This design was run with a modified .lib file in place of the original IHP SG13G2 PDK's. Gate delays, capacitances and power were changed (see the excerpt below), so these are not the results of the original IHP SG13G2. The PDK's .lef, .gds and wire RC files are unchanged.

$ cat config.mk
export PLATFORM = ihp-sg13g2
export DESIGN_NAME = spi_eeprom_ctrl
export DESIGN_NICKNAME = d
export VERILOG_FILES = /design/src/rtl/spi_eeprom_ctrl.sv
export SDC_FILE = /design/constraint.sdc
export NUM_CORES = 1
export LEC_CHECK = 0
export BUFFER_PORTS_ARGS = -buffer_cell sg13g2_buf_2
export CAP_MARGIN = 20
export CORE_UTILIZATION = 44
export CTS_CLUSTER_DIAMETER = 50
export DETAILED_ROUTE_END_ITERATION = 10
export LIB_FILES = /design/modified/sg13g2_stdcell_typ_1p20V_25C.lib
export PLACE_DENSITY = 0.66
export SLEW_MARGIN = 15
export SYNTH_ARGS = -nofsm -noshare
export SYNTH_HDL_FRONTEND = slang
export SYNTH_SLANG_ARGS = --single-unit
$ cat constraint.sdc
create_clock -name clk -period 4.5 [get_ports clk]
set_input_delay 0.45 -clock clk [delete_from_list [all_inputs] [get_ports clk]]
set_output_delay 0.45 -clock clk [all_outputs]
set_load 0.05 [all_outputs]
$ cat src/rtl/spi_eeprom_ctrl.sv
// spi_eeprom_ctrl: mode-0 SPI master for 25xx serial EEPROMs.
// Single-byte read/write with WREN prefix and RDSR polling.
module spi_eeprom_ctrl #(
  parameter int unsigned CLK_DIV  = 4,
  parameter int unsigned CS_GAP   = 2,
  parameter int unsigned POLL_MAX = 4096
) (
  input  logic        clk,
  input  logic        rst,
  input  logic        start,
  input  logic        rw,
  input  logic [1:0]  dev_sel,
  input  logic [15:0] addr,
  input  logic [7:0]  wdata,
  output logic [7:0]  rdata,
  output logic        busy,
  output logic        done,
  output logic        err,
  output logic [1:0]  sel,
  output logic        cs_n,
  output logic        sck,
  output logic        mosi,
  input  logic        miso
);

  localparam int unsigned GAP_N =
    (CS_GAP * CLK_DIV > 0) ? CS_GAP * CLK_DIV : 1;
  localparam int unsigned CNT_MAX =
    (GAP_N > CLK_DIV) ? GAP_N : CLK_DIV;
  localparam int unsigned CW = $clog2(CNT_MAX + 1);
  localparam int unsigned PW = $clog2(POLL_MAX + 1);

  localparam logic [CW-1:0] HALF_END = CW'(CLK_DIV - 1);
  localparam logic [CW-1:0] GAP_END  = CW'(GAP_N - 1);
  localparam logic [PW-1:0] POLL_LIM = PW'(POLL_MAX);

  localparam logic [7:0] OP_WREN  = 8'h06;
  localparam logic [7:0] OP_READ  = 8'h03;
  localparam logic [7:0] OP_WRITE = 8'h02;
  localparam logic [7:0] OP_RDSR  = 8'h05;

  typedef enum logic [2:0] {
    S_IDLE, S_WREN, S_XFER, S_POLL, S_GAP, S_FIN
  } state_e;

  // LO/HI: sck half-periods; TAIL: cs_n hold after
  // last fall; END: one cs_n-high cycle closing the frame.
  typedef enum logic [1:0] {
    P_LO, P_HI, P_TAIL, P_END
  } phase_e;

  state_e        state_q, state_d;
  phase_e        ph_q, ph_d;
  logic [CW-1:0] cnt_q, cnt_d;
  logic [5:0]    bit_q, bit_d;
  logic [PW-1:0] poll_q, poll_d;
  logic [31:0]   tx_q, tx_d;
  logic [7:0]    rx_q, rx_d;
  logic          rw_q, rw_d;
  logic [15:0]   addr_q, addr_d;
  logic [7:0]    wdata_q, wdata_d;
  logic [1:0]    sel_q, sel_d;
  logic [7:0]    rdata_q, rdata_d;
  logic          busy_q, busy_d;
  logic          done_q, done_d;
  logic          err_q, err_d;
  logic          cs_n_q, cs_n_d;
  logic          sck_q, sck_d;
  logic          mosi_q, mosi_d;
  logic          to_xfer_q, to_xfer_d;
  logic          enter;
  logic          half_end;
  logic [5:0]    last_idx;

  // Next-state and next-output logic for the whole controller
  always_comb begin
    state_d   = state_q;
    ph_d      = ph_q;
    cnt_d     = cnt_q;
    bit_d     = bit_q;
    poll_d    = poll_q;
    tx_d      = tx_q;
    rx_d      = rx_q;
    rw_d      = rw_q;
    addr_d    = addr_q;
    wdata_d   = wdata_q;
    sel_d     = sel_q;
    rdata_d   = rdata_q;
    busy_d    = busy_q;
    done_d    = 1'b0;
    err_d     = err_q;
    cs_n_d    = cs_n_q;
    sck_d     = sck_q;
    mosi_d    = mosi_q;
    to_xfer_d = to_xfer_q;
    enter     = 1'b0;
    half_end  = (cnt_q == HALF_END);

    unique case (state_q)
      S_WREN:  last_idx = 6'd7;
      S_POLL:  last_idx = 6'd15;
      default: last_idx = 6'd31;
    endcase

    unique case (state_q)
      S_IDLE: begin
        if (start) begin
          rw_d    = rw;
          sel_d   = dev_sel;
          addr_d  = addr;
          wdata_d = wdata;
          err_d   = 1'b0;
          poll_d  = '0;
          busy_d  = 1'b1;
          enter   = 1'b1;
          state_d = rw ? S_WREN : S_XFER;
          tx_d    = rw ? {OP_WREN, 24'h0}
                       : {OP_READ, addr, 8'h00};
        end
      end
      S_WREN, S_XFER, S_POLL: begin
        cnt_d = cnt_q + 1'b1;
        unique case (ph_q)
          P_LO: begin
            if (half_end) begin
              cnt_d = '0;
              sck_d = 1'b1;
              rx_d  = {rx_q[6:0], miso};
              ph_d  = P_HI;
            end
          end
          P_HI: begin
            if (half_end) begin
              cnt_d  = '0;
              sck_d  = 1'b0;
              tx_d   = {tx_q[30:0], 1'b0};
              mosi_d = tx_q[30];
              if (bit_q == last_idx) begin
                ph_d = P_TAIL;
              end else begin
                bit_d = bit_q + 1'b1;
                ph_d  = P_LO;
              end
            end
          end
          P_TAIL: begin
            if (half_end) begin
              cnt_d  = '0;
              cs_n_d = 1'b1;
              mosi_d = 1'b0;
              ph_d   = P_END;
            end
          end
          default: begin
            cnt_d = '0;
            if (state_q == S_WREN) begin
              state_d   = S_GAP;
              to_xfer_d = 1'b1;
            end else if (state_q == S_XFER) begin
              if (rw_q) begin
                state_d   = S_GAP;
                to_xfer_d = 1'b0;
              end else begin
                state_d = S_FIN;
                rdata_d = rx_q;
              end
            end else begin
              if (poll_q != POLL_LIM) begin
                poll_d = poll_q + 1'b1;
              end
              if (!rx_q[0]) begin
                state_d = S_FIN;
              end else if (poll_d == POLL_LIM) begin
                state_d = S_FIN;
                err_d   = 1'b1;
              end else begin
                state_d   = S_GAP;
                to_xfer_d = 1'b0;
              end
            end
          end
        endcase
      end
      S_GAP: begin
        cnt_d = cnt_q + 1'b1;
        if (cnt_q == GAP_END) begin
          enter   = 1'b1;
          state_d = to_xfer_q ? S_XFER : S_POLL;
          tx_d    = to_xfer_q
                    ? {OP_WRITE, addr_q, wdata_q}
                    : {OP_RDSR, 24'h0};
        end
      end
      S_FIN: begin
        state_d = S_IDLE;
      end
      default: begin
        state_d = S_IDLE;
      end
    endcase

    if (state_d == S_FIN) begin
      done_d = 1'b1;
      busy_d = 1'b0;
    end

    // A new frame starts with cs_n low and bit 31 on mosi.
    if (enter) begin
      cnt_d  = '0;
      bit_d  = '0;
      ph_d   = P_LO;
      cs_n_d = 1'b0;
      sck_d  = 1'b0;
      mosi_d = tx_d[31];
    end
  end

  // FSM state register
  always_ff @(posedge clk or posedge rst) begin
    if (rst) begin
      state_q <= S_IDLE;
      ph_q    <= P_LO;
    end else begin
      state_q <= state_d;
      ph_q    <= ph_d;
    end
  end

  // Datapath and registered SPI/handshake outputs
  always_ff @(posedge clk or posedge rst) begin
    if (rst) begin
      cnt_q     <= '0;
      bit_q     <= '0;
      poll_q    <= '0;
      tx_q      <= '0;
      rx_q      <= '0;
      rw_q      <= 1'b0;
      addr_q    <= '0;
      wdata_q   <= '0;
      sel_q     <= '0;
      rdata_q   <= '0;
      busy_q    <= 1'b0;
      done_q    <= 1'b0;
      err_q     <= 1'b0;
      cs_n_q    <= 1'b1;
      sck_q     <= 1'b0;
      mosi_q    <= 1'b0;
      to_xfer_q <= 1'b0;
    end else begin
      cnt_q     <= cnt_d;
      bit_q     <= bit_d;
      poll_q    <= poll_d;
      tx_q      <= tx_d;
      rx_q      <= rx_d;
      rw_q      <= rw_d;
      addr_q    <= addr_d;
      wdata_q   <= wdata_d;
      sel_q     <= sel_d;
      rdata_q   <= rdata_d;
      busy_q    <= busy_d;
      done_q    <= done_d;
      err_q     <= err_d;
      cs_n_q    <= cs_n_d;
      sck_q     <= sck_d;
      mosi_q    <= mosi_d;
      to_xfer_q <= to_xfer_d;
    end
  end

  assign rdata = rdata_q;
  assign busy  = busy_q;
  assign done  = done_q;
  assign err   = err_q;
  assign sel   = sel_q;
  assign cs_n  = cs_n_q;
  assign sck   = sck_q;
  assign mosi  = mosi_q;

endmodule

$ cat ihp-sg13g2_excerpts/config.mk
# Excerpt of ihp-sg13g2/config.mk
# The design's config.mk overrides what is set with ?=.
export DONT_USE_CELLS += \
sg13g2_lgcp_1 \
sg13g2_sighold \
sg13g2_slgcp_1 \
sg13g2_dfrbp_2
export IO_PLACER_V ?= Metal2
export IO_PLACER_H ?= Metal3
export CORE_MARGIN ?= 17.5
export PLACE_DENSITY ?= 0.65
export MIN_ROUTING_LAYER    ?= Metal2
export MAX_ROUTING_LAYER    ?= Metal5
$ cat ihp-sg13g2_excerpts/tech.lef
# Excerpt of ihp-sg13g2/lef/sg13g2_tech.lef
LAYER Metal2
  TYPE ROUTING ;
  DIRECTION VERTICAL ;
  PITCH 0.48 ;
  WIDTH 0.20 ;
END Metal2
LAYER Metal3
  TYPE ROUTING ;
  DIRECTION HORIZONTAL ;
  PITCH 0.42 ;
  WIDTH 0.20 ;
END Metal3
LAYER Metal4
  TYPE ROUTING ;
  DIRECTION VERTICAL ;
  PITCH 0.48 ;
  WIDTH 0.20 ;
END Metal4
LAYER Metal5
  TYPE ROUTING ;
  DIRECTION HORIZONTAL ;
  PITCH 0.42 ;
  WIDTH 0.20 ;
END Metal5
# Excerpt of ihp-sg13g2/lef/sg13g2_stdcell.lef
SITE CoreSite
  CLASS CORE ;
  SIZE 0.48 BY 3.78 ;
END CoreSite
$ cat ihp-sg13g2_excerpts/setRC.tcl
# Excerpt of ihp-sg13g2/setRC.tcl
# kohm/um and pF/um, for estimates until the routed wires are extracted.
set_layer_rc -layer Metal2 -resistance 2.53519E-03 -capacitance 1.69121E-04
set_layer_rc -layer Metal3 -resistance 1.54329E-03 -capacitance 1.82832E-04
set_layer_rc -layer Metal4 -resistance 6.31424E-04 -capacitance 1.66454E-04
set_layer_rc -layer Metal5 -resistance 6.84051E-04 -capacitance 8.57431E-05
set_wire_rc -signal -resistance 2.07259E-03 -capacitance 1.73072E-04
set_wire_rc -clock -resistance 2.48603E-03 -capacitance 1.44812E-04
$ cat ihp-sg13g2_excerpts/modified/cells.lib
/* modified .lib: these are not the original PDK's values */
/* Excerpt of the modified library that the flow read. It holds, for a selection of cell families,
   the type with the most instances after synthesis of run 1. Some cells of the worst setup path
   after synthesis of run 1 are included. Delay tables are given for some arcs of that path, cut to
   the rows and columns near its slews and loads. Where several tables fit an arc's edges, the
   slowest sets its delay; tables that set no delay on this path are left out. Further tables are
   examples, with their first few index points only. Everything else is left out. */
/* /design/modified/sg13g2_stdcell_typ_1p20V_25C.lib (modified) */
library (sg13g2_stdcell_typ_1p20V_25C) {
  delay_model : table_lookup;
  capacitive_load_unit (1,pf);
  leakage_power_unit : "1pW";
  time_unit : "1ns";
  voltage_unit : "1V";
  input_threshold_pct_fall : 50;
  input_threshold_pct_rise : 50;
  nom_voltage : 1.2;
  output_threshold_pct_fall : 50;
  output_threshold_pct_rise : 50;
  slew_lower_threshold_pct_fall : 20;
  slew_lower_threshold_pct_rise : 20;
  slew_upper_threshold_pct_fall : 80;
  slew_upper_threshold_pct_rise : 80;
  power_lut_template (POWER_7x7ds1) {
    variable_1 : input_transition_time;
    variable_2 : total_output_net_capacitance;
  }
  lu_table_template (TIMING_DELAY_7x7ds1) {
    variable_1 : input_net_transition;
    variable_2 : total_output_net_capacitance;
  }
  power_lut_template (passive_POWER_7x1ds1) {
    variable_1 : input_transition_time;
  }
  cell (sg13g2_a21o_1) {
    area : 12.7008;
    pin (X) {
      direction : "output";
      function : "((A1*A2)+B1)";
      timing () {
        related_pin : "B1";
        timing_sense : positive_unate;
        timing_type : combinational;
        when : "(A1 * !A2)";
        cell_rise (TIMING_DELAY_7x7ds1) {
          index_1 ("0.0186, 0.0966, 0.174");
          index_2 ("0.001, 0.0234");
          values ( \
            "0.0682331, 0.153745", \
            "0.112164, 0.199688", \
            "0.139578, 0.230113" \
          );
        }
      }
    }
    pin (A1) {
      direction : "input";
      capacitance : 0.00334262;
    }
    pin (A2) {
      direction : "input";
      capacitance : 0.00345303;
    }
    pin (B1) {
      direction : "input";
      capacitance : 0.0032369;
    }
  }
  cell (sg13g2_a22oi_1) {
    area : 10.8486;
    cell_leakage_power : 74.9871;
    pin (Y) {
      direction : "output";
      function : "!((A1*A2)+(B1*B2))";
      internal_power () {
        related_pin : "B2";
        rise_power (POWER_7x7ds1) {
          index_1 ("0.0186, 0.0966");
          index_2 ("0.001, 0.0234");
          values ( \
            "0.00309867, 0.00339127", \
            "0.00278157, 0.0031205" \
          );
        }
      }
    }
    pin (A1) {
      direction : "input";
      capacitance : 0.00381744;
    }
    pin (A2) {
      direction : "input";
      capacitance : 0.0038077;
    }
    pin (B1) {
      direction : "input";
      capacitance : 0.00373658;
    }
    pin (B2) {
      direction : "input";
      capacitance : 0.00370893;
    }
  }
  cell (sg13g2_and2_1) {
    area : 9.072;
    cell_leakage_power : 105.96;
    pin (X) {
      direction : "output";
      function : "(A*B)";
      timing () {
        related_pin : "B";
        timing_sense : positive_unate;
        timing_type : combinational;
        cell_rise (TIMING_DELAY_7x7ds1) {
          index_1 ("0.0186, 0.0966, 0.174, 0.3294, 0.6408");
          index_2 ("0.001, 0.0234");
          values ( \
            "0.129682, 0.255664", \
            "0.186261, 0.313688", \
            "0.224834, 0.354453", \
            "0.280473, 0.414711", \
            "0.356658, 0.505054" \
          );
        }
      }
    }
    pin (A) {
      direction : "input";
      capacitance : 0.00294937;
    }
    pin (B) {
      direction : "input";
      capacitance : 0.0029419;
    }
  }
  cell (sg13g2_buf_8) {
    area : 23.5872;
    cell_leakage_power : 678.836;
    pin (X) {
      direction : "output";
      function : "A";
      timing () {
        related_pin : "A";
        timing_sense : positive_unate;
        timing_type : combinational;
        cell_fall (TIMING_DELAY_7x7ds1) {
          index_1 ("0.0186, 0.0966, 0.174");
          index_2 ("0.001, 0.1872");
          values ( \
            "0.0680841, 0.138871", \
            "0.108214, 0.180307", \
            "0.134932, 0.209362" \
          );
        }
      }
    }
    pin (A) {
      direction : "input";
      capacitance : 0.010022;
    }
  }
  cell (sg13g2_dfrbpq_1) {
    area : 48.9888;
    cell_leakage_power : 342.046;
    pin (Q) {
      direction : "output";
      function : "IQ";
      timing () {
        related_pin : "CLK";
        timing_sense : non_unate;
        timing_type : rising_edge;
        cell_fall (TIMING_DELAY_7x7ds1) {
          index_1 ("0.0186, 0.0966, 0.174");
          index_2 ("0.001, 0.0234, 0.039");
          values ( \
            "0.240685, 0.326224, 0.38022", \
            "0.299355, 0.385091, 0.439301", \
            "0.338796, 0.424487, 0.478638" \
          );
        }
      }
    }
    pin (CLK) {
      direction : "input";
      capacitance : 0.00279738;
      internal_power () {
        rise_power (passive_POWER_7x1ds1) {
          index_1 ("0.0186, 0.0966");
          values ( \
            "0.0112677, 0.0108737" \
          );
        }
      }
    }
    pin (D) {
      direction : "input";
      capacitance : 0.00143382;
    }
    pin (RESET_B) {
      direction : "input";
      capacitance : 0.00513753;
    }
    ff (IQ,IQN) {
      clear : "RESET_B'";
      clocked_on : "CLK";
      next_state : "D";
    }
  }
  cell (sg13g2_inv_1) {
    area : 5.4432;
    cell_leakage_power : 51.6626;
    pin (Y) {
      direction : "output";
      function : "!(A)";
      timing () {
        related_pin : "A";
        timing_sense : negative_unate;
        timing_type : combinational;
        cell_rise (TIMING_DELAY_7x7ds1) {
          index_1 ("0.0186, 0.0966, 0.174");
          index_2 ("0.001, 0.0234, 0.039");
          values ( \
            "0.0363995, 0.150268, 0.226802", \
            "0.0705051, 0.225461, 0.305045", \
            "0.087543, 0.285023, 0.373889" \
          );
        }
      }
    }
    pin (A) {
      direction : "input";
      capacitance : 0.00326889;
    }
  }
  cell (sg13g2_mux2_1) {
    area : 18.144;
    cell_leakage_power : 187.218;
    pin (X) {
      direction : "output";
      function : "(!S*A0)+(S*A1)";
      timing () {
        related_pin : "A0";
        timing_sense : positive_unate;
        timing_type : combinational;
        cell_rise (TIMING_DELAY_7x7ds1) {
          index_1 ("0.0186, 0.0966, 0.174");
          index_2 ("0.001, 0.0234");
          values ( \
            "0.106535, 0.201764", \
            "0.154424, 0.250102", \
            "0.187012, 0.283894" \
          );
        }
      }
      internal_power () {
        related_pin : "S";
        rise_power (POWER_7x7ds1) {
          index_1 ("0.0186, 0.0966");
          index_2 ("0.001, 0.0234, 0.039");
          values ( \
            "0.0117998, 0.0122946, 0.0123303", \
            "0.0116811, 0.0121507, 0.0122267" \
          );
        }
      }
    }
    pin (A0) {
      direction : "input";
      capacitance : 0.00367033;
    }
    pin (A1) {
      direction : "input";
      capacitance : 0.00380769;
    }
    pin (S) {
      direction : "input";
      capacitance : 0.00666641;
    }
  }
  cell (sg13g2_nand2_1) {
    area : 7.2576;
    cell_leakage_power : 77.9958;
    pin (Y) {
      direction : "output";
      function : "!(A*B)";
      timing () {
        related_pin : "A";
        timing_sense : negative_unate;
        timing_type : combinational;
        cell_rise (TIMING_DELAY_7x7ds1) {
          index_1 ("0.0186, 0.0966");
          index_2 ("0.001, 0.0234, 0.039");
          values ( \
            "0.0261257, 0.0998893, 0.14961", \
            "0.0502614, 0.14894, 0.200435" \
          );
        }
      }
    }
    pin (A) {
      direction : "input";
      capacitance : 0.00305909;
    }
    pin (B) {
      direction : "input";
      capacitance : 0.00315681;
    }
  }
  cell (sg13g2_nor2_1) {
    area : 7.2576;
    cell_leakage_power : 40.6325;
    pin (Y) {
      direction : "output";
      function : "!(A+B)";
    }
    pin (A) {
      direction : "input";
      capacitance : 0.00291905;
    }
    pin (B) {
      direction : "input";
      capacitance : 0.0028023;
    }
  }
  cell (sg13g2_nor4_2) {
    area : 21.7728;
    pin (Y) {
      direction : "output";
      function : "!(A+B+C+D)";
      timing () {
        related_pin : "C";
        timing_sense : negative_unate;
        timing_type : combinational;
        cell_rise (TIMING_DELAY_7x7ds1) {
          index_1 ("0.0186, 0.0966");
          index_2 ("0.001, 0.0468");
          values ( \
            "0.13083, 0.524104", \
            "0.164686, 0.561459" \
          );
        }
      }
    }
    pin (A) {
      direction : "input";
      capacitance : 0.00552852;
    }
    pin (B) {
      direction : "input";
      capacitance : 0.00548847;
    }
    pin (C) {
      direction : "input";
      capacitance : 0.00544518;
    }
    pin (D) {
      direction : "input";
      capacitance : 0.00531261;
    }
  }
  cell (sg13g2_o21ai_1) {
    area : 9.072;
    cell_leakage_power : 62.0536;
    pin (Y) {
      direction : "output";
      function : "!((A1+A2)*B1)";
      timing () {
        related_pin : "A1";
        timing_sense : negative_unate;
        timing_type : combinational;
        cell_rise (TIMING_DELAY_7x7ds1) {
          index_1 ("0.0186, 0.0966, 0.174");
          index_2 ("0.001, 0.0234, 0.039");
          values ( \
            "0.0768677, 0.257171, 0.380632", \
            "0.109651, 0.294437, 0.418223", \
            "0.130967, 0.32633, 0.450569" \
          );
        }
      }
    }
    pin (A1) {
      direction : "input";
      capacitance : 0.00367499;
    }
    pin (A2) {
      direction : "input";
      capacitance : 0.00364125;
    }
    pin (B1) {
      direction : "input";
      capacitance : 0.0034985;
    }
  }
  cell (sg13g2_or2_1) {
    area : 9.072;
    cell_leakage_power : 74.6817;
    pin (X) {
      direction : "output";
      function : "(A+B)";
      timing () {
        related_pin : "A";
        timing_sense : positive_unate;
        timing_type : combinational;
        cell_fall (TIMING_DELAY_7x7ds1) {
          index_1 ("0.0186, 0.0966");
          index_2 ("0.001, 0.0234, 0.039");
          values ( \
            "0.11591, 0.19672, 0.241755", \
            "0.15261, 0.234448, 0.279523" \
          );
        }
      }
    }
    pin (A) {
      direction : "input";
      capacitance : 0.00261688;
    }
    pin (B) {
      direction : "input";
      capacitance : 0.00243495;
    }
  }
  cell (sg13g2_xnor2_1) {
    area : 14.5152;
    cell_leakage_power : 134.389;
    pin (Y) {
      direction : "output";
      function : "!(A^B)";
      timing () {
        related_pin : "A";
        timing_sense : non_unate;
        timing_type : combinational;
        cell_rise (TIMING_DELAY_7x7ds1) {
          index_1 ("0.0186, 0.0966");
          index_2 ("0.001, 0.0234");
          values ( \
            "0.0810502, 0.277758", \
            "0.122087, 0.325689" \
          );
        }
      }
    }
    pin (A) {
      direction : "input";
      capacitance : 0.00758942;
    }
    pin (B) {
      direction : "input";
      capacitance : 0.00686922;
    }
  }
}
The following results are with the modified .lib, not the original.
# [After elaboration in Yosys (flattened, before gate mapping)]
# Cells that the tools add are included.
[op_classes] n_bitwise=3 n_reduce_logical=30 muxes=76 n_addsub=3 n_eq_ne=27
[ops] operator="32-bit two-way mux" n=4
[ops] operator="13-bit two-way mux" n=9
[ops] operator="32-bit one-hot mux with 3 select lines" n=1
[ops] operator="27-bit two-way mux" n=2
[ops] operator="1-bit two-way mux" n=31
[ops] operator="6-bit two-way mux" n=5
[ops] operator="13-bit one-hot mux with 2 select lines" n=1
[ops] operator="5-bit AND reduction" n=5
[ops] operator="2-bit inequality test (second input constant)" n=10
[ops] operator="3-bit two-way mux" n=5
[ops] operator="3-bit inequality test (second input constant)" n=5
[ops] operator="3-bit nonzero test" n=5
[ops] operator="2-bit two-way mux" n=7
[ops] operator="2-bit nonzero test" n=7
[ops] operator="13-bit by 1-bit adder with 13-bit output (second input constant)" n=1
[ops] operator="13-bit == test (second input constant)" n=1
[ops] operator="13-bit inequality test (second input constant)" n=1
[ops] operator="4-bit two-way mux" n=3
[ops] operator="4-bit AND reduction" n=3
[ops] operator="5-bit one-hot mux with 2 select lines" n=1
[ops] operator="3-bit one-hot mux with 3 select lines" n=1
[ops] operator="1-bit one-hot mux with 2 select lines" n=4
[ops] operator="4-bit one-hot mux with 2 select lines" n=1
[ops] operator="7-bit AND reduction" n=1
[ops] operator="other kinds (18)" n=25
[word_totals] reg_bits=110 output_inout_bits=16 word_cells=159

# [Logic depth before layout (Yosys ltp)]
# Gate-level depths: netlist of run 1.
[depth] word_depth=16 ltp_mapped=9

# [Worst setup path after synthesis of run 1]
# Ideal clock, no wire load.
[synth_path] path_type="register -> register" startpoint="reg state_q[1]" endpoint="reg tx_q[0]" n_path_buf=3 slack_ns=2.785 t_arrival_ns=1.529 setup_time_ns=0.185 path_stages_with_launch=9 required_ns=4.315 path_cell_list="dfrbpq_1 buf_8 or2_1 buf_4 nor4_2 and2_1 buf_8 and2_1 a21o_1"
[synth_between] elab_chain_cells=4
[synth_lines] item="start: declaration" line="52" rtl="state_e state_q, state_d;"
[synth_lines] item="start signal: assignment" line="224" rtl="state_q <= state_d;"
[synth_lines] item="3-bit by 1-bit == test with 1-bit output / 3-bit by 2-bit == test with 1-bit output (equally long branches)" line="105" rtl="unique case (state_q)"
[synth_lines] item="3-bit OR reduction" line="105"
[synth_lines] item="2-bit inequality test (no source line) / 3-bit nonzero test (equally long branches)"
[synth_lines] item="5-bit AND reduction (no source line)"
[synth_lines] item="end signal: assignment" line="253" rtl="tx_q <= tx_d;"
[synth_lines] item="end: declaration" line="57" rtl="logic [31:0] tx_q, tx_d;"
# Several ways; a longest one is shown, not always the timed one.
# A chain may end at the register's enable or synchronous reset.

# [Worst setup path after layout of run 1]
[layout_path] startpoint="reg state_q[2]" endpoint="reg tx_q[13]"
# Same word-level chain as after synthesis.

# [The excerpt's cells in the synthesized netlist of run 1]
[synth_cell_usage] cell="dfrbpq_1" n=109 area_um2=5339.8
[synth_cell_usage] cell="a22oi_1" n=48 area_um2=520.7
[synth_cell_usage] cell="mux2_1" n=47 area_um2=852.8
[synth_cell_usage] cell="nand2_1" n=44 area_um2=319.3
[synth_cell_usage] cell="o21ai_1" n=35 area_um2=317.5
[synth_cell_usage] cell="inv_1" n=32 area_um2=174.2
[synth_cell_usage] cell="nor2_1" n=22 area_um2=159.7
[synth_cell_usage] cell="buf_8" n=10 area_um2=235.9
[synth_cell_usage] cell="and2_1" n=9 area_um2=81.6
[synth_cell_usage] cell="a21o_1" n=8 area_um2=101.6
[synth_cell_usage] cell="or2_1" n=5 area_um2=45.4
[synth_cell_usage] cell="xnor2_1" n=3 area_um2=43.5
[synth_cell_usage] cell="nor4_2" n=1 area_um2=21.8
[synth_cell_usage] cell="other types (20)" n=104 area_um2=1046.9
[synth_cell_usage] cell="total" n=477 area_um2=9260.7

# [Worst setup path after synthesis of run 1, arc by arc]
# Ideal clock, no wire load.
[synth_path_start] path_type="register -> register" launch_clock_arrival_ns=0.0000
[synth_path_arcs] cell="dfrbpq_1" arc="CLK->Q" edges="rise->fall" in_slew_ns=0.0000 output_load_pF=0.0098 arc_delay_ns=0.2605
[synth_path_arcs] cell="buf_8" arc="A->X" edges="fall->fall" in_slew_ns=0.0622 output_load_pF=0.0281 arc_delay_ns=0.1009
[synth_path_arcs] cell="or2_1" arc="A->X" edges="fall->fall" in_slew_ns=0.0297 output_load_pF=0.0042 arc_delay_ns=0.1325
[synth_path_arcs] cell="buf_4" arc="A->X" edges="fall->fall" in_slew_ns=0.0392 output_load_pF=0.0174 arc_delay_ns=0.0905
[synth_path_arcs] cell="nor4_2" arc="C->Y" edges="fall->rise" in_slew_ns=0.0313 output_load_pF=0.0155 arc_delay_ns=0.2610
[synth_path_arcs] cell="and2_1" arc="B->X" edges="rise->rise" in_slew_ns=0.2744 output_load_pF=0.0102 arc_delay_ns=0.3152
[synth_path_arcs] cell="buf_8" arc="A->X" edges="rise->rise" in_slew_ns=0.1087 output_load_pF=0.0389 arc_delay_ns=0.1217
[synth_path_arcs] cell="and2_1" arc="B->X" edges="rise->rise" in_slew_ns=0.0394 output_load_pF=0.0033 arc_delay_ns=0.1578
[synth_path_arcs] cell="a21o_1" arc="B1->X" edges="rise->rise" in_slew_ns=0.0531 output_load_pF=0.0014 arc_delay_ns=0.0893
[synth_capture] t_arrival_ns=1.5294 required_ns=4.3145 slack_ns=2.7851

The following results are with the modified .lib, not the original.
==> results of run 1 <==
## registers in the layout, summed over array words and instances, names as in the netlist, 2 cells and up
register	flops
addr_q	16
bit_q	6
cnt_q	4
ph_q	2
poll_q	13
rdata	8
rx_q	8
sel	2
state_q	3
tx_q	31
wdata_q	8
## Yosys cell counts, drive strengths merged
library cell  count  area share
a21oi            17       0.017
a21o              8       0.011
nor2b             3      0.0029
nor2             24       0.020
nand2            45       0.036
o21ai            35       0.034
nand2b            4      0.0039
or4               3      0.0047
and2              9      0.0088
or3               1      0.0014
or2               5      0.0049
a22oi            48       0.056
mux2             47       0.092
nor4              7      0.0094
nand3b            5      0.0069
xor2              1      0.0016
nor3             13       0.014
and3              2      0.0027
nand4             5      0.0059
nand3            16       0.016
dfrbpq          109        0.58
a221oi            3      0.0047
buf              31       0.046
inv              33       0.020
xnor2             3      0.0047
## through the flow
step | setup WS [ns] | area, µm² | util
CTS | 1.83 | 10300 | 0.497
floorplan | 0.103 | 9260 | -
finish | 1.84 | 10300 | 0.497
detailed placement | 1.85 | 9540 | 0.460
global route | 1.58 | 10300 | 0.497
global placement | 2.09 | 9540 | 0.460
## routing by layer
metal | vias up | share of wire | global-route usage
Metal1 | 1918 | - | -
Metal2 | 1708 | 0.52 | 0.161
Metal3 | 89 | 0.44 | 0.0988
Metal4 | 0 | 0.036 | 0.00262
Metal5 | - | 0 | 0
## cell families after synthesis
kind of cell    count (synthesis)
compound gates                111
xor+xnor                        4
buf+inv                        64
flops                         109
mux                            47
simple gates                  142
## cells in the final DEF (no fill, tap or decap), types with 16 or more instances in the layout
master    Yosys  routed
dfrbpq_1    109     109
buf_2         8      49
a22oi_1      48      48
mux2_1       47      47
nand2_1      44      44
buf_1        10      39
o21ai_1      35      35
inv_1        32      32
nor2_1       22      22
a21oi_1      17      17
nand3_1      16      16
buf_16        0      16
## area by class of cell
class | instances | area, µm² | share of cell area
Clock buffer | 20 | 777 | 0.0753
Sequential cell | 109 | 5340 | 0.518
Multi-Input combinational cell | 304 | 3320 | 0.322
Timing Repair Buffer | 85 | 700 | 0.0679
Inverter | 33 | 181 | 0.0176
## worst max-delay path, cell delays in order (launching register included)
cell and delay (ns):
dfrbpq_1 0.42, inv_2 0.19, and3_1 0.46, a221oi_1 0.60
buf_1 0.32, buf_1 0.26, a22oi_1 0.15, nand2_1 0.08
## where the power goes
group / internal, mW / switching (mW) / total (mW)
clock: 0.549 / 0.285 / 0.834
combinational: 0.00994 / 0.0184 / 0.0283
sequential: 1.31 / 0.00136 / 1.31
total: 1.87 / 0.304 / 2.18
## worst max-delay path by stage
| stage | slack (ns) | end | cells after the start |
|---|---|---|---|
| after detailed placement | 1.85 | tx_q[13]$_DFFE_PP0P_ | 7 |
| after global routing | 1.58 | tx_q[13]$_DFFE_PP0P_ | 7 |
| after CTS | 1.83 | tx_q[13]$_DFFE_PP0P_ | 7 |
| final | 1.84 | tx_q[13]$_DFFE_PP0P_ | 7 |
| after global placement | 2.09 | tx_q[14]$_DFFE_PP0P_ | 7 |
| after floorplan | 0.10 | addr_q[0]$_DFFE_PP0P_ | 1 |
==> run metrics, run 1 <==
power per cell area=211 nW/µm²; Iter 0 DRT Violations=178; warnings from Yosys=1; worst-path fanout max=8; ANT cells=0; post-route setup TNS=0 ns; WL Metal3=6620 µm; Placed Cells=531; hold buffer count at CTS=0; largest family of logic cells by synthesized area=simple AND/OR/NAND/NOR gates; synthesized net count=508; Avg Vias per Cell=6.74; RD Place Congestion=0.498; fill cell count=1134; Post-DP HPWL=11200 µm; hold endpoint=rx_q[0]$_DFFE_PP0P_; # DRC=0; Num Clock Sinks=109; CTS buffer count=17; Slew @ Worst Pin=0.793 ns; Mapped Area=9260 µm²; max-cap viol count=0; min-delay worst type=in -> reg; layout net count=581; wirelength, routed=14900 µm; largest net degree at the start of global routing=17; GRT Total Usage=0.0637; core footprint=20800 µm²; Compound-Gate Fraction of Synth Area=0.123; Leakage=685 nW; share of layout cells above drive strength 1=0.132; TAP cells=0; Hold Path Depth=3; Seq/Total Area, Yosys=0.577; simple-gate share of the synthesized area=0.137; syn avg cell area=19.4 µm²; fin cells=551; final hold viol count=0; Die W=180 µm; post-cts sizing count=0; Max Transition Viols Final=0; FF-to-FF Start=state_q[2]$_DFF_PP0_; die height=180 µm; Setup violations, final=0; mux contribution to synthesized area=0.0921; Root Driver=buf_8; Max IR drop VDD=11600 µV; Initial Util=0.446; failing checks=fanout limit; first-pass GRT wire length=24600 µm; XOR/XNOR Fraction of Synth Area=0.00627; H-tree depth=4; Period Utilization, post-route=0.591; PortBufs=46; Fmax=0.376 GHz; wire length on Metal2=7740 µm; crit path from=state_q[2]$_DFF_PP0_; Reg2Reg Depth=7; post-route ant nets=0; grt total ovfl=0; max-slew headroom at the worst pin=0.684; Routed WL per cell=27.0 µm; terminus of the critical flop-to-flop path=tx_q[13]$_DFFE_PP0P_; die area=32400 µm²; flops & latches, synth=109; CTS tree=built; Pre-antenna DRT Iters=4; RSZ-0062 raised after global routing=no; routed wl Metal4=533 µm; pins over their fanout limit=1; Hold Slack=0.308 ns; Layout Skew=0.00721 ns; status=finished with violations; Worst Hold Launch=miso; Skew-Pair Late Insertion Delay=0.35 ns; Clock Path Buffers=2; crit end category=register; total number of vias=3715; Syn Inst Count=477; flop2flop setup slack=1.84 ns; fin crit period=2.66 ns; Reg clk slew, reported paths=0.03 ns; Area growth, synth to finish=11.4%; row cnt=38; CP Class=reg -> reg; Arrival @ worst endpoint=2.81 ns; post-synth cell types=33; Worst EP required=4.65 ns; initial antenna violation count=0; postcts setup bufs=0; vias in the first global route=3871; Startpoint Class=register; I/O Pins=47; Tot Pwr=2.18 mW
(Power assumes the default switching activity.)
==> run 2: changes to the inputs <==
--- a/config.mk
+++ b/config.mk
@@ -5,13 +5,13 @@
 export SDC_FILE = /design/constraint.sdc
 export NUM_CORES = 1
 export LEC_CHECK = 0
+export ABC_AREA = 1
 export BUFFER_PORTS_ARGS = -buffer_cell sg13g2_buf_2
 export CAP_MARGIN = 20
 export CORE_UTILIZATION = 44
 export CTS_CLUSTER_DIAMETER = 50
 export DETAILED_ROUTE_END_ITERATION = 10
 export LIB_FILES = /design/modified/sg13g2_stdcell_typ_1p20V_25C.lib
-export PLACE_DENSITY = 0.66
 export SLEW_MARGIN = 15
 export SYNTH_ARGS = -nofsm -noshare
 export SYNTH_HDL_FRONTEND = slang
==> constraint.sdc (replaced) <==
create_clock -name clk -period 2.5 [get_ports clk]
set_input_delay 0.25 -clock clk [delete_from_list [all_inputs] [get_ports clk]]
set_output_delay 0.25 -clock clk [all_outputs]
set_load 0.05 [all_outputs]
The following results are with the modified .lib, not the original.
==> run 2 against run 1 <==
Setup slack worse by 1.7 ns. Largest power group unchanged. Total power rose to 2.7 times the previous value. The flow still finishes with violations (fanout limit). Sequential cell count unchanged. Core utilization increased by 3.3 points. Highest routed layer unchanged. Critical endpoint is now done$_DFF_PP0_.
==> run metrics, run 2 <==
Post-DP HPWL=11800 µm (was 11200 µm); Core Util, Final=0.530 (was 0.497); Num Clock Sinks=109 (unchanged); Root Driver=buf_8 (unchanged); most common cell after layout, fill and taps aside=nand2_1 (was dfrbpq_1); FF-to-FF Start=poll_q[1]$_DFFE_PP0P_ (was state_q[2]$_DFF_PP0_); Max stage delay on crit path=0.33 ns (was 0.60 ns); Crit path max-delay family=simple AND/OR/NAND/NOR gates (was buffers and inverters); Mapped Area=9150 µm² (was 9260 µm²); layout net count=688 (was 581); Die W=179 µm (was 180 µm); sequential cell area=5350 µm² (was 5340 µm²); CP Class=reg -> reg (unchanged); power per cell area=559 nW/µm² (was 211 nW/µm²); Avg Vias per Cell=6.02 (was 6.74); Pre-antenna DRT Iters=4 (unchanged); fin crit period=2.37 ns (was 2.66 ns); post-route ant nets=0 (unchanged); Worst EP required=2.65 ns (was 4.65 ns); CTS tree=built (unchanged); syn avg cell area=16.5 µm² (was 19.4 µm²); flops & latches, synth=109 (unchanged); die height=179 µm (was 180 µm); Layout Skew=0.00469 ns (was 0.00721 ns); most common cell in the netlist=nand2_1 (was dfrbpq_1); Top reg by flops=tx_q (unchanged); synthesized net count=587 (was 508); pins over their fanout limit=1 (unchanged); cell type with the largest total area after synthesis=dfrbpq_1 (unchanged); post-synth cell types=24 (was 33); I/O Pins=47 (unchanged); largest net degree at the start of global routing=17 (unchanged); CTS buffer count=17 (unchanged); worst setup path endpoint=done$_DFF_PP0_ (was tx_q[13]$_DFFE_PP0P_); max-cap viol count=0 (unchanged); Critical Path Stages=15 (was 7); PortBufs=46 (unchanged); Largest regs=tx_q (31), addr_q (16), poll_q (13) (unchanged); Slowest-stage cell, CP=dfrbpq_2 (was a221oi_1); Setup violations, final=0 (unchanged); CP Cell Sequence=nand3_1, nor2_2, nand4_1, nor2_2, nand3_1, nor2_2, nand2_2, nand2_2, nor2b_2, nand2_2, nand2_2, nand2_1, nand2_2, nand2_2, inv_2 (was inv_2, and3_1, a221oi_1, buf_1, buf_1, a22oi_1, nand2_1); crit path from=poll_q[1]$_DFFE_PP0P_ (was state_q[2]$_DFF_PP0_); Arrival @ worst endpoint=2.52 ns (was 2.81 ns); failing checks=fanout limit (unchanged); Reg clk slew, reported paths=0.03 ns (about the same); Fmax=0.423 GHz (was 0.376 GHz); die area=32100 µm² (was 32400 µm²); core footprint=20100 µm² (was 20800 µm²); post-synth top area share=0.584 (was 0.577); Area growth, synth to finish=16.3% (was 11.4%); final worst slack=0.134 ns (was 1.84 ns); Place WS=0.0962 ns (was 1.85 ns); initial antenna violation count=0 (unchanged); vias in the first global route=4158 (was 3871); Tot Pwr=5.95 mW (was 2.18 mW); fill cell count=1138 (was 1134); Slew @ Worst Pin=0.363 ns (was 0.793 ns); Syn Inst Count=556 (was 477); total number of vias=3963 (was 3715); max reg flops=31 (unchanged); Initial Util=0.456 (was 0.446); share of layout cells above drive strength 1=0.144 (was 0.132); Iter 0 DRT Violations=213 (was 178); hold buffer count at CTS=0 (unchanged); Startpoint Class=register (unchanged); TAP cells=0 (unchanged); ANT cells=0 (unchanged); H-tree depth=4 (unchanged); top cells by area, synth=dfrbpq_1 (58%), nand2_1 (9.8%), o21ai_1 (5.2%) (was dfrbpq_1 (58%), mux2_1 (9.2%), a22oi_1 (5.6%)); crit end category=register (unchanged); multi-input logic area=3270 µm² (was 3320 µm²); RD Place Congestion=0.484 (was 0.498); GRT Total Usage=0.0669 (was 0.0637); grt total ovfl=0 (unchanged); commonest cells after routing, fill and taps aside=nand2_1 (121), dfrbpq_1 (106), inv_1 (73), buf_1 (53), o21ai_1 (52) (was dfrbpq_1 (109), buf_2 (49), a22oi_1 (48), mux2_1 (47), nand2_1 (44)); Commonest cells post-synth=nand2_1 (124), dfrbpq_1 (109), inv_1 (75) (was dfrbpq_1 (109), a22oi_1 (48), mux2_1 (47)); Hold Slack=0.164 ns (was 0.308 ns); cell repeated most along the worst path=nand2_2 (was buf_1); Reg2Reg Depth=15 (was 7); final hold viol count=0 (unchanged); row cnt=37 (was 38); first-pass GRT wire length=25000 µm (was 24600 µm); # DRC=0 (unchanged); Routed WL per cell=23.5 µm (was 27.0 µm); Main synth FF type=dfrbpq_1 (unchanged); Skew-Pair Late Insertion Delay=0.34 ns (was 0.35 ns); warnings from Yosys=1 (unchanged); Period Utilization, post-route=0.947 (was 0.591); flop2flop setup slack=0.13 ns (was 1.84 ns); Leakage=610 nW (was 685 nW); status=finished with violations (unchanged); Buf/Inv on CP=1 (was 3); Max Transition Viols Final=0 (unchanged); min-delay worst type=in -> reg (unchanged); Seq/Total Area, Yosys=0.584 (was 0.577); worst-path fanout max=6 (was 8); Max IR drop VDD=10100 µV (was 11600 µV); terminus of the critical flop-to-flop path=done$_DFF_PP0_ (was tx_q[13]$_DFFE_PP0P_); Clock Path Buffers=2 (unchanged); max-slew headroom at the worst pin=0.855 (was 0.684); wirelength, routed=15500 µm (was 14900 µm)
==> run 2: cell types whose count changed in the layout (fill, tap and decap cells not counted), moves of 9 or more <==
cell     change
mux2_1      -22
inv_1       +41
and2_1       -9
o21ai_1     +17
nand2_1     +77
buf_1       +14
nor2_1      +13
a22oi_1     -37
nand3_1     +12
==> run 2: area by class of cell <==
| type | count | share of cell area |
|---|---|---|
| Sequential cell | 109 | 0.502 |
| Multi-Input combinational cell | 350 | 0.307 |
| Timing Repair Buffer | 100 | 0.0762 |
| Clock buffer | 20 | 0.0730 |
| Inverter | 79 | 0.0418 |
==> run 2: how the worst min path moves through the flow <==
stage,to,cells after the start,slack [ns],startpoint
2_1_floorplan,tx_q[27]$_DFFE_PP0P_,2,0.40,tx_q[26]$_DFFE_PP0P_
3_3_place_gp,rdata[5]$_DFFE_PP0P_,2,0.42,rdata[5]$_DFFE_PP0P_
3_5_place_dp,rdata[6]$_DFFE_PP0P_,2,0.42,rdata[6]$_DFFE_PP0P_
4_1_cts,sel[0]$_DFFE_PP0P_,2,0.14,dev_sel[0]
5_1_grt,sel[0]$_DFFE_PP0P_,2,0.13,dev_sel[0]
6_report,sel[0]$_DFFE_PP0P_,2,0.16,dev_sel[0]
==> run 2: cell families after synthesis <==
group,synth area share
AOI/OAI and AO/OA,0.0975
xor gates and xnor gates,0.00476
buffers and inverters,0.0625
DFF,0.584
muxes,0.0496
and+or+nand+nor,0.202
==> run 2: per-layer routing <==
| layer | global-route usage | up-vias | wire [µm] |
|---|---|---|---|
| Metal2 | 0.165 | 1791 | 8300 |
| Metal1 | - | 2099 | - |
| Metal4 | 0.000842 | 0 | 376 |
| Metal5 | 0 | - | 0 |
| Metal3 | 0.107 | 73 | 6790 |
==> run 2: report_power, final <==
| part | switching (mW) | internal (mW) | total, mW |
|---|---|---|---|
| Sequential | 0.204 | 3.20 | 3.40 |
| Combinational | 0.594 | 0.454 | 1.05 |
| Clock | 0.511 | 0.987 | 1.50 |
| Total | 1.31 | 4.64 | 5.95 |
==> run 2: repair_timing <==
action	in CTS	in global routing
setup endpoints to repair	0	24
gates resized for setup	0	12
setup buffers	0	7
==> run 2: stage by stage <==
stage	cells	TNS, ns	area, µm²
final	658	0	10600
after global routing	658	-0.141	10600
after CTS	651	0	10600
after detailed placement	631	0	9780
after global placement	631	0	9780
after floorplan	556	0	9150
